==> src/rtl/stg5mo.sv <==
// stg5mo: memory-result stage. It selects load data from the memory port named by the port-phase bit and suppresses register writes for stores.
// Latency: 1 cycle from the stage inputs to the output registers when iw_hold=0 and the skid buffer is empty.
// Backpressure: iw_hold=1 stores the current instruction, including its load data, in a one-entry skid buffer. ow_hold is registered and stays high while the skid buffer is full.
//
// Ports:
//   iw_clk, iw_rst          clock and asynchronous active-high reset
//   iw_pc/instr/opc         pass-through instruction fields -> ow_pc/instr/opc
//   iw_tgt_gp[_we]          GP target and write enable -> ow_tgt_gp[_we] (write enable forced 0 for stores)
//   iw_tgt_sr[_we]          SR target and write enable -> ow_tgt_sr[_we] (write enable forced 0 for stores)
//   iw_mem_mp, iw_mem_data  memory port select and per-port read data (valid only in the arrival cycle)
//   iw_result -> ow_result  ALU result in, writeback value out (load data for loads)
//   iw_hold / ow_hold       stall request from downstream / stall request to upstream
//   ow_valid                output registers hold an instruction that has not been consumed
module stg5mo #(
  parameter int unsigned SIZE_ADDR   = 32,
  parameter int unsigned SIZE_DATA   = 32,
  parameter int unsigned SIZE_OPC    = 8,
  parameter int unsigned SIZE_TGT_GP = 4,
  parameter int unsigned SIZE_TGT_SR = 2,
  parameter logic [SIZE_OPC-1:0] OPC_RU_LDu  = 8'h21,
  parameter logic [SIZE_OPC-1:0] OPC_RU_STu  = 8'h22,
  parameter logic [SIZE_OPC-1:0] OPC_IU_STiu = 8'h32,
  parameter logic [SIZE_OPC-1:0] OPC_IS_STis = 8'h42
) (
  input  logic                   iw_clk,
  input  logic                   iw_rst,
  input  logic [SIZE_ADDR-1:0]   iw_pc,
  input  logic [SIZE_DATA-1:0]   iw_instr,
  input  logic [SIZE_OPC-1:0]    iw_opc,
  input  logic [SIZE_TGT_GP-1:0] iw_tgt_gp,
  input  logic                   iw_tgt_gp_we,
  input  logic [SIZE_TGT_SR-1:0] iw_tgt_sr,
  input  logic                   iw_tgt_sr_we,
  input  logic                   iw_mem_mp,
  input  logic [SIZE_DATA-1:0]   iw_mem_data [0:1],
  input  logic [SIZE_DATA-1:0]   iw_result,
  input  logic                   iw_hold,
  output logic [SIZE_ADDR-1:0]   ow_pc,
  output logic [SIZE_DATA-1:0]   ow_instr,
  output logic [SIZE_OPC-1:0]    ow_opc,
  output logic [SIZE_TGT_GP-1:0] ow_tgt_gp,
  output logic                   ow_tgt_gp_we,
  output logic [SIZE_TGT_SR-1:0] ow_tgt_sr,
  output logic                   ow_tgt_sr_we,
  output logic [SIZE_DATA-1:0]   ow_result,
  output logic                   ow_hold,
  output logic                   ow_valid
);

  typedef struct packed {
    logic [SIZE_ADDR-1:0]   pc;
    logic [SIZE_DATA-1:0]   instr;
    logic [SIZE_OPC-1:0]    opc;
    logic [SIZE_TGT_GP-1:0] tgt_gp;
    logic                   tgt_gp_we;
    logic [SIZE_TGT_SR-1:0] tgt_sr;
    logic                   tgt_sr_we;
    logic [SIZE_DATA-1:0]   result;
  } stage_t;

  typedef enum logic {
    ST_PASS = 1'b0,
    ST_SKID = 1'b1
  } state_t;

  state_t state_q, state_d;
  stage_t out_q, out_d;
  stage_t skid_q, skid_d;
  logic   valid_q, valid_d;
  stage_t stage_in;
  logic   is_load;
  logic   is_store;

  // Build the resolved stage word. Load data is taken from the memory port in its arrival
  // cycle, so a stall at that point must place this word in the skid buffer.
  always_comb begin
    is_load  = (iw_opc == OPC_RU_LDu);
    is_store = (iw_opc == OPC_RU_STu) || (iw_opc == OPC_IU_STiu) || (iw_opc == OPC_IS_STis);

    stage_in           = '0;
    stage_in.pc        = iw_pc;
    stage_in.instr     = iw_instr;
    stage_in.opc       = iw_opc;
    stage_in.tgt_gp    = iw_tgt_gp;
    stage_in.tgt_sr    = iw_tgt_sr;
    stage_in.tgt_gp_we = iw_tgt_gp_we & ~is_store;
    stage_in.tgt_sr_we = iw_tgt_sr_we & ~is_store;
    if (is_load) begin
      stage_in.result = iw_mem_mp ? iw_mem_data[1] : iw_mem_data[0];
    end else begin
      stage_in.result = iw_result;
    end
  end

  // Next-state logic and datapath steering.
  always_comb begin
    state_d = state_q;
    out_d   = out_q;
    skid_d  = skid_q;
    valid_d = valid_q;
    unique case (state_q)
      ST_PASS: begin
        if (iw_hold) begin
          // While stalled, the output register keeps its contents and the new word is stored in the skid buffer.
          skid_d  = stage_in;
          state_d = ST_SKID;
        end else begin
          out_d   = stage_in;
          valid_d = 1'b1;
        end
      end
      ST_SKID: begin
        // Upstream sees ow_hold in this state, so the stage inputs are not used.
        if (!iw_hold) begin
          out_d   = skid_q;
          valid_d = 1'b1;
          state_d = ST_PASS;
        end
      end
      default: begin
        state_d = ST_PASS;
      end
    endcase
  end

  always_ff @(posedge iw_clk or posedge iw_rst) begin
    if (iw_rst) begin
      state_q <= ST_PASS;
      out_q   <= '0;
      skid_q  <= '0;
      valid_q <= 1'b0;
    end else begin
      state_q <= state_d;
      out_q   <= out_d;
      skid_q  <= skid_d;
      valid_q <= valid_d;
    end
  end

  assign ow_pc        = out_q.pc;
  assign ow_instr     = out_q.instr;
  assign ow_opc       = out_q.opc;
  assign ow_tgt_gp    = out_q.tgt_gp;
  assign ow_tgt_gp_we = out_q.tgt_gp_we;
  assign ow_tgt_sr    = out_q.tgt_sr;
  assign ow_tgt_sr_we = out_q.tgt_sr_we;
  assign ow_result    = out_q.result;
  assign ow_valid     = valid_q;
  assign ow_hold      = (state_q == ST_SKID);

endmodule

==> config.mk <==
export PLATFORM = asap7
export DESIGN_NAME = stg5mo
export DESIGN_NICKNAME = d
export VERILOG_FILES = /design/src/rtl/stg5mo.sv
export SDC_FILE = /design/constraint.sdc
export NUM_CORES = 1
export LEC_CHECK = 0
export ABC_AREA = 0
export BUFFER_PORTS_ARGS = -buffer_cell BUFx4_ASAP7_75t_R
export CAP_MARGIN = 20
export CELL_PAD_IN_SITES_DETAIL_PLACEMENT = 1
export CELL_PAD_IN_SITES_GLOBAL_PLACEMENT = 2
export CORE_ASPECT_RATIO = 1.2
export CORE_MARGIN = 3
export CORE_UTILIZATION = 33
export CORNER = BC
export DETAILED_ROUTE_END_ITERATION = 16
export PLACE_DENSITY = 0.9
export SLEW_MARGIN = 25
export SYNTH_ARGS = -nofsm -noshare
export SYNTH_HDL_FRONTEND = slang
export SYNTH_SLANG_ARGS = --single-unit
==> constraint.sdc <==
# times in ps, capacitances in fF
create_clock -name iw_clk -period 470 [get_ports iw_clk]
set_input_delay 94 -clock iw_clk [delete_from_list [all_inputs] [get_ports iw_clk]]
set_output_delay 94 -clock iw_clk [all_outputs]
set_load 0.5 [all_outputs]
# After elaboration in Yosys (flattened, before gate mapping)
# Index checks and enable logic that the tools add are counted.
classes:
  eq_ne: 6
  reduce_logical: 4
  bitwise: 4
  n_mux: 7
ops:
  columns: ["operator", "count"]
  rows:
  - ["$mux 112", 2]
  - ["$pmux 112 s2", 1]
  - ["$mux 32", 2]
  - ["$eq 8x6->1 const B", 3]
  - ["$eq 8x7->1 const B", 1]
  - ["$ne 2x2->1 const B", 2]
  - ["$reduce_and 2->1", 2]
  - ["$and 1x1->1", 2]
  - ["$logic_or 1x1->1", 2]
  - ["$mux 1", 2]
  - ["$not 1->1", 2]
word_totals:
  ff_bits: 226
  out_inout_bits: 114
  word_cells: 39

# Logic depth before layout (Yosys ltp)
# Gate-level depths: netlist (run 1).
depth:
  word_depth: 7
  ltp_mapped: 7
  ltp_nobuf: 5

# Worst setup path before layout (run 1)
# OpenSTA, ideal clock, no wires.
synth_timing:
  path_type: "in2reg"
  from: "in iw_opc[3]"
  to: "reg out_q (netlist bit ow_result[12])"
  required_time_ps: 455.3
  path_slack_ps: 227.8
  arrival_ps: 227.6
  cell_stages: 7
  path_buffers: 2
  path_cell_list: "OR4x1 OR5x1 BUFx6f BUFx12f NOR2x1 AO21x1 OA21x2"
synth_via:
  elab_chain_len: 4
synth_rtl:
  columns: ["item", "line", "rtl"]
  rows:
  - ["start: declaration", "29", "input logic [SIZE_OPC-1:0] iw_opc,"]
  - ["$eq 8x6->1", "77", "is_load = (iw_opc == OPC_RU_LDu);"]
  - ["$mux 32", "88", "if (is_load) begin"]
  - ["$mux 112", "103", "if (iw_hold) begin"]
  - ["$pmux 112 s2", "101", "unique case (state_q)"]
  - ["end signal: assignment", "134", "out_q <= out_d;"]
  - ["end: declaration", "67", "stage_t out_q, out_d;"]
# No other way between the ends. The select of a mux whose other input is x is not followed.
# A chain may end at the register's enable or synchronous reset.

# Worst setup path in the final report (run 1)
layout_timing:
  from: "reg state_q, in the netlist ow_hold"
  to: "out ow_hold"
layout_rtl:
  columns: ["item", "line", "rtl"]
  rows:
  - ["start: declaration", "66", "state_t state_q, state_d;"]
  - ["start signal: assignment", "133", "state_q <= state_d;"]
  - ["end: declaration", "46", "output logic ow_hold,"]
# No word-level cell between the ends.

==> results of run 1 <==
-- final cells by class --
class	count	area (um2)	area share, %
inverter	151	6.68	3.18
timing repair buffer	310	32.0	15.2
multi-input combinational	668	65.7	31.3
tie	226	9.89	4.71
tap	178	5.19	2.47
sequential	226	85.7	40.8
clock inverter	2	0.175	0.0834
clock buffer	17	4.43	2.11
-- final timing paths --
kind,startpoint,to,cells after the start
hold / removal,ow_valid,ow_valid,1
setup / recovery,ow_hold,ow_hold,2
hold reg to reg,ow_valid,ow_valid,1
max in group asynchronous,iw_rst,ow_opc[5],3
min in group asynchronous,iw_rst,ow_pc[6],2
setup reg to reg,ow_hold,ow_pc[9],5
-- registers in the layout, indices dropped and copies added, names as in the netlist --
name	count
ow_tgt_gp_we	1
ow_tgt_sr	2
ow_opc	8
skid_q	112
ow_pc	32
ow_tgt_sr_we	1
ow_hold	1
ow_result	32
ow_tgt_gp	4
ow_valid	1
ow_instr	32
-- per-layer routing --
metal / track usage (%) / vias up
M1: - / 4383
M2: 13.0 / 6656
M3: 12.3 / 648
M4: 4.74 / 155
M5: 3.09 / 0
M6: 0 / 0
M7: 0 / -
-- critical path: stages (launching register included) --
cell         delay [ps]
DFFASRHQNx1          63
INVx3                57
BUFx4                40
-- cell families after synthesis --
group,Yosys count
and+or+nand+nor,267
AOI/OAI and AO/OA,401
buffers and inverters,233
other,1
DFF,226
-- placed cells by master, fill, tap and decap left out --
cell / synthesis / final
AND2x2: 4 / 4
AO21x1: 97 / 97
AO21x2: 47 / 47
AOI22x1: 34 / 34
BUFx16f: 0 / 11
BUFx3: 3 / 10
BUFx4: 0 / 293
BUFx6f: 4 / 6
BUFx8: 0 / 7
DFFASRHQNx1: 226 / 226
INVx1: 151 / 149
INVx3: 0 / 2
INVx4: 0 / 1
INVx5: 0 / 1
NAND2x1: 192 / 191
NAND2x2: 0 / 1
NOR2x1: 66 / 66
NOR2x2: 1 / 1
OA211x2: 78 / 78
OA21x2: 145 / 145
OR3x4: 1 / 1
OR4x1: 2 / 2
OR5x2: 0 / 1
TIEHIx1: 1 / 226
-- stage by stage --
stage	setup WS (ps)	instances	utilization (%)	area (um2)
after floorplan	166	1353	-	175
after global placement	146	1758	41.9	205
after detailed placement	144	1758	41.9	205
after CTS	135	1777	42.8	209
after global routing	121	1778	42.9	210
final	136	1778	42.9	210
-- power groups by stage --
stage	clock network [uW]	logic (uW)	registers, uW
CTS	523	477	796
finish	512	471	793
global route	541	500	798
detailed placement	0	476	809
global placement	0	470	806
floorplan	0	299	806
-- Yosys cell counts --
master / instances
BUFx3: 3
AO21x1: 97
AOI22x1: 34
TIEHIx1: 1
BUFx6f: 4
DFFASRHQNx1: 226
BUFx12f: 3
OA211x2: 78
NOR2x1: 66
BUFx2: 72
AND2x2: 4
AO21x2: 47
NOR2x2: 1
INVx1: 151
OR5x1: 1
OR3x4: 1
OR4x1: 2
NAND2x1: 192
OA21x2: 145
==> flow_summary.ini, run 1 <==
[timing]
holdWs_ps = 36.5
worst_pin_slew_ps = 165
min_period_over_period_pct = 71.0
slew_violations = 0
max_freq_mhz = 3000
hold_viol = 0
layout_min_cycle_time_ps = 334
slew_headroom_pct = 48.4
finClkSkew_ps = 4.65
setup_violations = 0
grt_setup_unrepaired = no
final.setup.tns_ps = 0

[pwr]
power.switching_uw = 512
peakVddDrop_uv = 3390
swShare_pct = 28.8
combPwrFrac_pct = 26.5
p_seq_share_pct = 44.7
cellPowerDensity_nw_per_um2 = 8470
leakagePower_uw = 0.101
power_uw = 1780
intPower_uw = 1270
pwr-share-clk_pct = 28.8

[place]
port_buffers = 293
dpl.hpwl_um = 3520
place_congestion = 0.550

[finish]
n_fill_cell = 3011
n_antenna_cell = 0
nets = 1776
drive_gt1_share_pct = 38.1
area_growth_pct = 27.2

[clock_tree]
cts-root-buf = BUFx8
clock_latency_ps = 61
ctsHoldBuffers = 0
path_clk_slew_ps = 14
cts_tree = done
cts_num_sinks = 226
cts_buffers = 13
cts_setup_buffers = 0
cts-resized-gates = 0
ctsLongestPathBuffers = 3
h-tree-depth = 1

[floorplanning]
io_pins = 294
initial_core_util_pct = 33.7
dieArea_um2 = 805
rows = 89
die_x_um = 26.4
fp.dieH_um = 30.5
core_region_area_um2 = 489

[logic_synthesis]
synth_compound_area_share_pct = 25.6
yosysSeqAreaShare_pct = 52.0
synth_warnings = 1
synth_comb_area_leader = compound AO/OA/AOI/OAI gates
synth-xor-area-share_pct = 0
netlist.area_leader.share_pct = 52.0
yosysTopAreaCell = DFFASRHQNx1
syn_inst = 1128
synth_seq_cells = 226
yosys-top-cells-area = DFFASRHQNx1, NAND2x1, OA21x2
syn_area_per_cell_um2 = 0.146
synth_fa_ha_area_share_pct = 0
netlist_area_um2 = 165
synth.distinct_cells = 19
yosys.area_share.simple_pct = 14.3

[critical_path]
required_ps = 376
path_class = reg -> out
crit_path_start_kind = flip-flop
crit_fanout = 60
r2r_slack_ps = 187
endpoint_kind = output pin
cp.arrival_ps = 240

[global_route]
gr-total-overflow = 0
grt_pass1_wl_um = 6860
grt_max_degree = 98
grt_pass1_vias = 11400
grt_usage_pct = 6.70

[drt]
vias_per_cell = 6.66
wl_per_cell_um = 2.59
route.detailed.drc = 0
drtPass1Iterations = 4
wl_m3_um = 2010
first_iter_violations = 197
vias = 11800
ant_nets = 0
wl_m4_um = 703
highest_layer = M5
wl_m2_um = 1540
routed_wl_um = 4610

[run]
max_cap_violations = 0

[worst_hold_path]
hp-class = reg -> reg

[outcome]
outcome = finished, final reports clean
No activity file was read; power rests on OpenSTA's default activity.
==> run 2, diff against run 1 <==
- ABC_AREA: 0 -> 1
- CORE_UTILIZATION: 33 -> 34
- clock period: 470 -> 290 ps (I/O delays scaled with it)
==> flow_summary.ini, run 2 <==
[outcome]
outcome = finished, final reports clean

[clock_tree]
cts_num_sinks = 226
ctsLongestPathBuffers = 3
clock_latency_ps = 65
path_clk_slew_ps = 13
cts-root-buf = BUFx8
ctsHoldBuffers = 0
cts-resized-gates = 0
cts_setup_buffers = 0
cts_buffers = 14
cts_tree = done
h-tree-depth = 1

[pwr]
leakagePower_uw = 0.118
cellPowerDensity_nw_per_um2 = 12700
peakVddDrop_uv = 10600

[drt]
wl_m2_um = 1700
drtPass1Iterations = 4
route.detailed.drc = 0
routed_wl_um = 5220
wl_m3_um = 2380
wl_per_cell_um = 2.56
first_iter_violations = 267
vias = 13300
ant_nets = 0
wl_m4_um = 807
vias_per_cell = 6.51

[critical_path]
crit_path_start_kind = flip-flop
reg2regPathDepth = 4
crit_fanout = 11
path_class = reg -> out
endpoint_kind = output pin
r2r-start = ow_hold
cp.arrival_ps = 192
cp.depth = 2
critPathBufInv = 2
startpoint = ow_hold
crit_family = flip-flops
crit_slowest_cell = DFFASRHQNx1
crit_chain = INVx3 > BUFx4
required_ps = 232
critPathMaxStageDelay_ps = 72

[logic_synthesis]
ys_top_cells_by_count = DFFASRHQNx1, INVx1, NAND2x1
synth.distinct_cells = 27
synth_warnings = 1
yosysMostFrequentCell = DFFASRHQNx1
yosysTopAreaCell = DFFASRHQNx1
netlist_area_um2 = 196
async_flop_share_pct = 100
yosysSeqAreaShare_pct = 43.7
synth-main-ff-cell = DFFASRHQNx1
syn_inst = 1352
yosys-top-cells-area = DFFASRHQNx1, AOI21x1, NAND2x1
syn_area_per_cell_um2 = 0.145
synth_seq_cells = 226
netlist.area_leader.share_pct = 43.7

[timing]
holdWs_ps = 6.54
slew_headroom_pct = 48.8
final.setup.tns_ps = 0
min_period_over_period_pct = 86.2
hold_viol = 0
layout_min_cycle_time_ps = 250
slew_violations = 0
setup_violations = 0
grt_setup_unrepaired = no
finClkSkew_ps = 5.37
worst_pin_slew_ps = 164
max_freq_mhz = 4000

[place]
dpl.hpwl_um = 4130
place_congestion = 0.540
port_buffers = 293
dpl-instance-area_um2 = 235

[floorplanning]
fp.dieH_um = 32.3
die_x_um = 27.9
initial_core_util_pct = 34.6
io_pins = 294
dieArea_um2 = 901
core_region_area_um2 = 567
rows = 96

[finish]
nets = 2017
largest_register_ffs = 112
n_antenna_cell = 0
n_fill_cell = 3470
final_common_cell = BUFx4
final_cell_mix = BUFx4, DFFASRHQNx1, TIEHIx1
finalInstanceArea_um2 = 241
drive_gt1_share_pct = 29.3
largest_register = skid_q
area_growth_pct = 22.9

[global_route]
gr-total-overflow = 0
grt_usage_pct = 6.83
grt_max_degree = 58
grt_pass1_vias = 13000
grt_pass1_wl_um = 7860

[run]
max_cap_violations = 0

[worst_hold_path]
hp-class = in -> async
## run 2: final timing paths
kind | to | slack (ps)
max | ow_hold | 40
min | ow_result[6] | 7
max reg2reg | skid_q[50] | 76
min reg2reg | ow_valid | 36
max in group asynchronous | skid_q[33] | 190
min in group iw_clk | skid_q[74] | 11
## run 2: area by class of cell
class,count,area (um2),share of cell area [%]
Multi-Input combinational cell,804,89.1,37.0
Sequential cell,226,85.7,35.6
Timing Repair Buffer,342,35.1,14.6
Inverter,223,9.93,4.12
Tie cell,226,9.89,4.11
Tap cell,192,5.60,2.33
Clock buffer,20,5.10,2.12
Clock inverter,4,0.394,0.164
## run 2: through the flow
stage / std cells / setup WS [ps] / util (%) / power, uW
after floorplan: 1577 / 22.0 / - / 1850
after global placement: 2013 / 49.4 / 41.5 / 2130
after detailed placement: 2013 / 46.3 / 41.5 / 2150
after CTS: 2037 / 33.4 / 42.5 / 3080
after global routing: 2037 / 28.5 / 42.5 / 3160
final: 2037 / 39.9 / 42.5 / 3050
## run 2: cells by family (layout without fill, tap and decap cells)
family,after synthesis,count (layout),share of synthesized area (%)
compound gates,436,436,25.1
flops,226,226,43.7
other cells,1,226,0.0223
buf+inv,321,589,10.8
simple gates,368,368,20.3
## run 2: where the power goes
part	total (uW)	internal (uW)	switching, uW
clock	933	496	437
sequential	1260	1160	103
combinational	854	427	426
total	3050	2080	967
## run 2: per-layer routing
metal / up-vias / track usage (%) / share of wire [%]
M1: 5005 / - / -
M2: 7470 / 13.3 / 33
M3: 625 / 13.0 / 46
M4: 154 / 4.84 / 15
M5: 0 / 2.63 / 6.4
M6: 0 / 0 / 0
M7: - / 0 / 0
==> run 3, diff against run 2 <==
- ABC_AREA: 1 -> default
- CORE_UTILIZATION: 34 -> 33
==> flow_summary.ini, run 3 (synthesis gave the netlist of run 1 again) <==
[clock_tree]
cts_buffers = 14
cts_num_sinks = 226
cts_tree = done
h-tree-depth = 1
clock_latency_ps = 64
ctsLongestPathBuffers = 3
cts_setup_buffers = 0
path_clk_slew_ps = 14
cts-resized-gates = 0
cts-root-buf = BUFx8
ctsHoldBuffers = 0

[floorplanning]
io_pins = 294
initial_core_util_pct = 33.7
fp.dieH_um = 30.5
rows = 89
dieArea_um2 = 805
die_x_um = 26.4
core_region_area_um2 = 489

[pwr]
leakagePower_uw = 0.104
pwr-share-clk_pct = 30.8
power_uw = 2980
p_seq_share_pct = 43.1
peakVddDrop_uv = 5960
power.switching_uw = 866
cellPowerDensity_nw_per_um2 = 14000
intPower_uw = 2110
combPwrFrac_pct = 26.0
swShare_pct = 29.1

[critical_path]
path_class = reg -> out
required_ps = 232
critPathMaxStageDelay_ps = 58
crit_chain = INVx3 > BUFx4
endpoint_kind = output pin
crit_slowest_cell = DFFASRHQNx1
cp.arrival_ps = 222
crit_fanout = 27
crit_path_start_kind = flip-flop

[drt]
vias = 12000
route.detailed.drc = 0
wl_m4_um = 723
drtPass1Iterations = 4
wl_per_cell_um = 2.64
ant_nets = 0
vias_per_cell = 6.66
routed_wl_um = 4770
first_iter_violations = 163
wl_m3_um = 2060
wl_m2_um = 1620

[global_route]
grt_max_degree = 71
grt_usage_pct = 6.94
gr-total-overflow = 0
grt_pass1_vias = 11700
grt_pass1_wl_um = 7090

[finish]
multi_input_area_um2 = 65.7
largest_register_ffs = 112
drive_gt1_share_pct = 39.1
n_fill_cell = 3050
final_cell_mix = BUFx4, DFFASRHQNx1, TIEHIx1
regArea_um2 = 85.7
area_growth_pct = 29.1
final_common_cell = BUFx4
largest_register = skid_q
nets = 1800
final_cells = 1804
n_antenna_cell = 0

[timing]
max_freq_mhz = 3570
worst_pin_slew_ps = 170
hold_viol = 0
final.setup.tns_ps = 0
setup_violations = 0
slew_violations = 0
grt_setup_unrepaired = no
finClkSkew_ps = 5.48
slew_headroom_pct = 47.0
min_period_over_period_pct = 96.6
layout_min_cycle_time_ps = 280

[place]
place_congestion = 0.546
port_buffers = 293
dpl.hpwl_um = 3660
dp.cells = 1781

[outcome]
outcome = finished, final reports clean

[worst_hold_path]
hp-class = in -> async

[run]
max_cap_violations = 0
==> run 3: worst paths after layout <==
kind | from | endpoint | slack (ps) | depth (start not counted)
max | ow_hold | ow_hold | 10 | 2
min reg2reg | ow_valid | ow_valid | 36 | 1
max reg2reg | ow_hold | ow_pc[6] | 70 | 5
min | iw_rst | ow_result[3] | 7 | 2
max in group asynchronous | iw_rst | ow_tgt_gp[1] | 188 | 3
min in group iw_clk | iw_instr[5] | skid_q[53] | 11 | 2
==> run 3: cell type report <==
cell class	count	share of cell area, %
Inverter	151	3.14
Clock inverter	4	0.281
Clock buffer	18	2.31
Tie cell	226	4.64
Tap cell	178	2.44
Sequential cell	226	40.3
Multi-Input combinational cell	668	30.9
Timing Repair Buffer	333	16.1
==> run 3: stage by stage <==
stage               worst slack, ps  instance area, um2  util [%]  hold WS [ps]
floorplan                      22.0                 175         -          34.5
global placement               42.7                 207      42.4          35.9
detailed placement             41.7                 207      42.4          36.3
CTS                            14.0                 213      43.5          9.85
global route                   4.38                 213      43.5          7.81
finish                         9.80                 213      43.5          7.22
==> run 3: power groups by stage <==
stage / combinational (uW) / sequential (uW) / clock, uW
final: 775 / 1280 / 919
after CTS: 785 / 1290 / 933
after global routing: 821 / 1290 / 964
after floorplan: 484 / 1310 / 0
after global placement: 774 / 1300 / 0
after detailed placement: 782 / 1310 / 0
==> run 3: worst max-delay path: cells and delay by family, from the launching register on <==
family / cells / cell delay (ps)
flops: 1 / 58
buf+inv: 2 / 65
==> run 3: layer usage <==
metal,up-vias,global-route usage [%],part of all wire (%)
M5,4,3.19,7.5
M7,-,0,0
M4,178,4.76,15
M1,4433,-,-
M3,679,12.5,43
M2,6715,13.9,34
M6,0,0,0
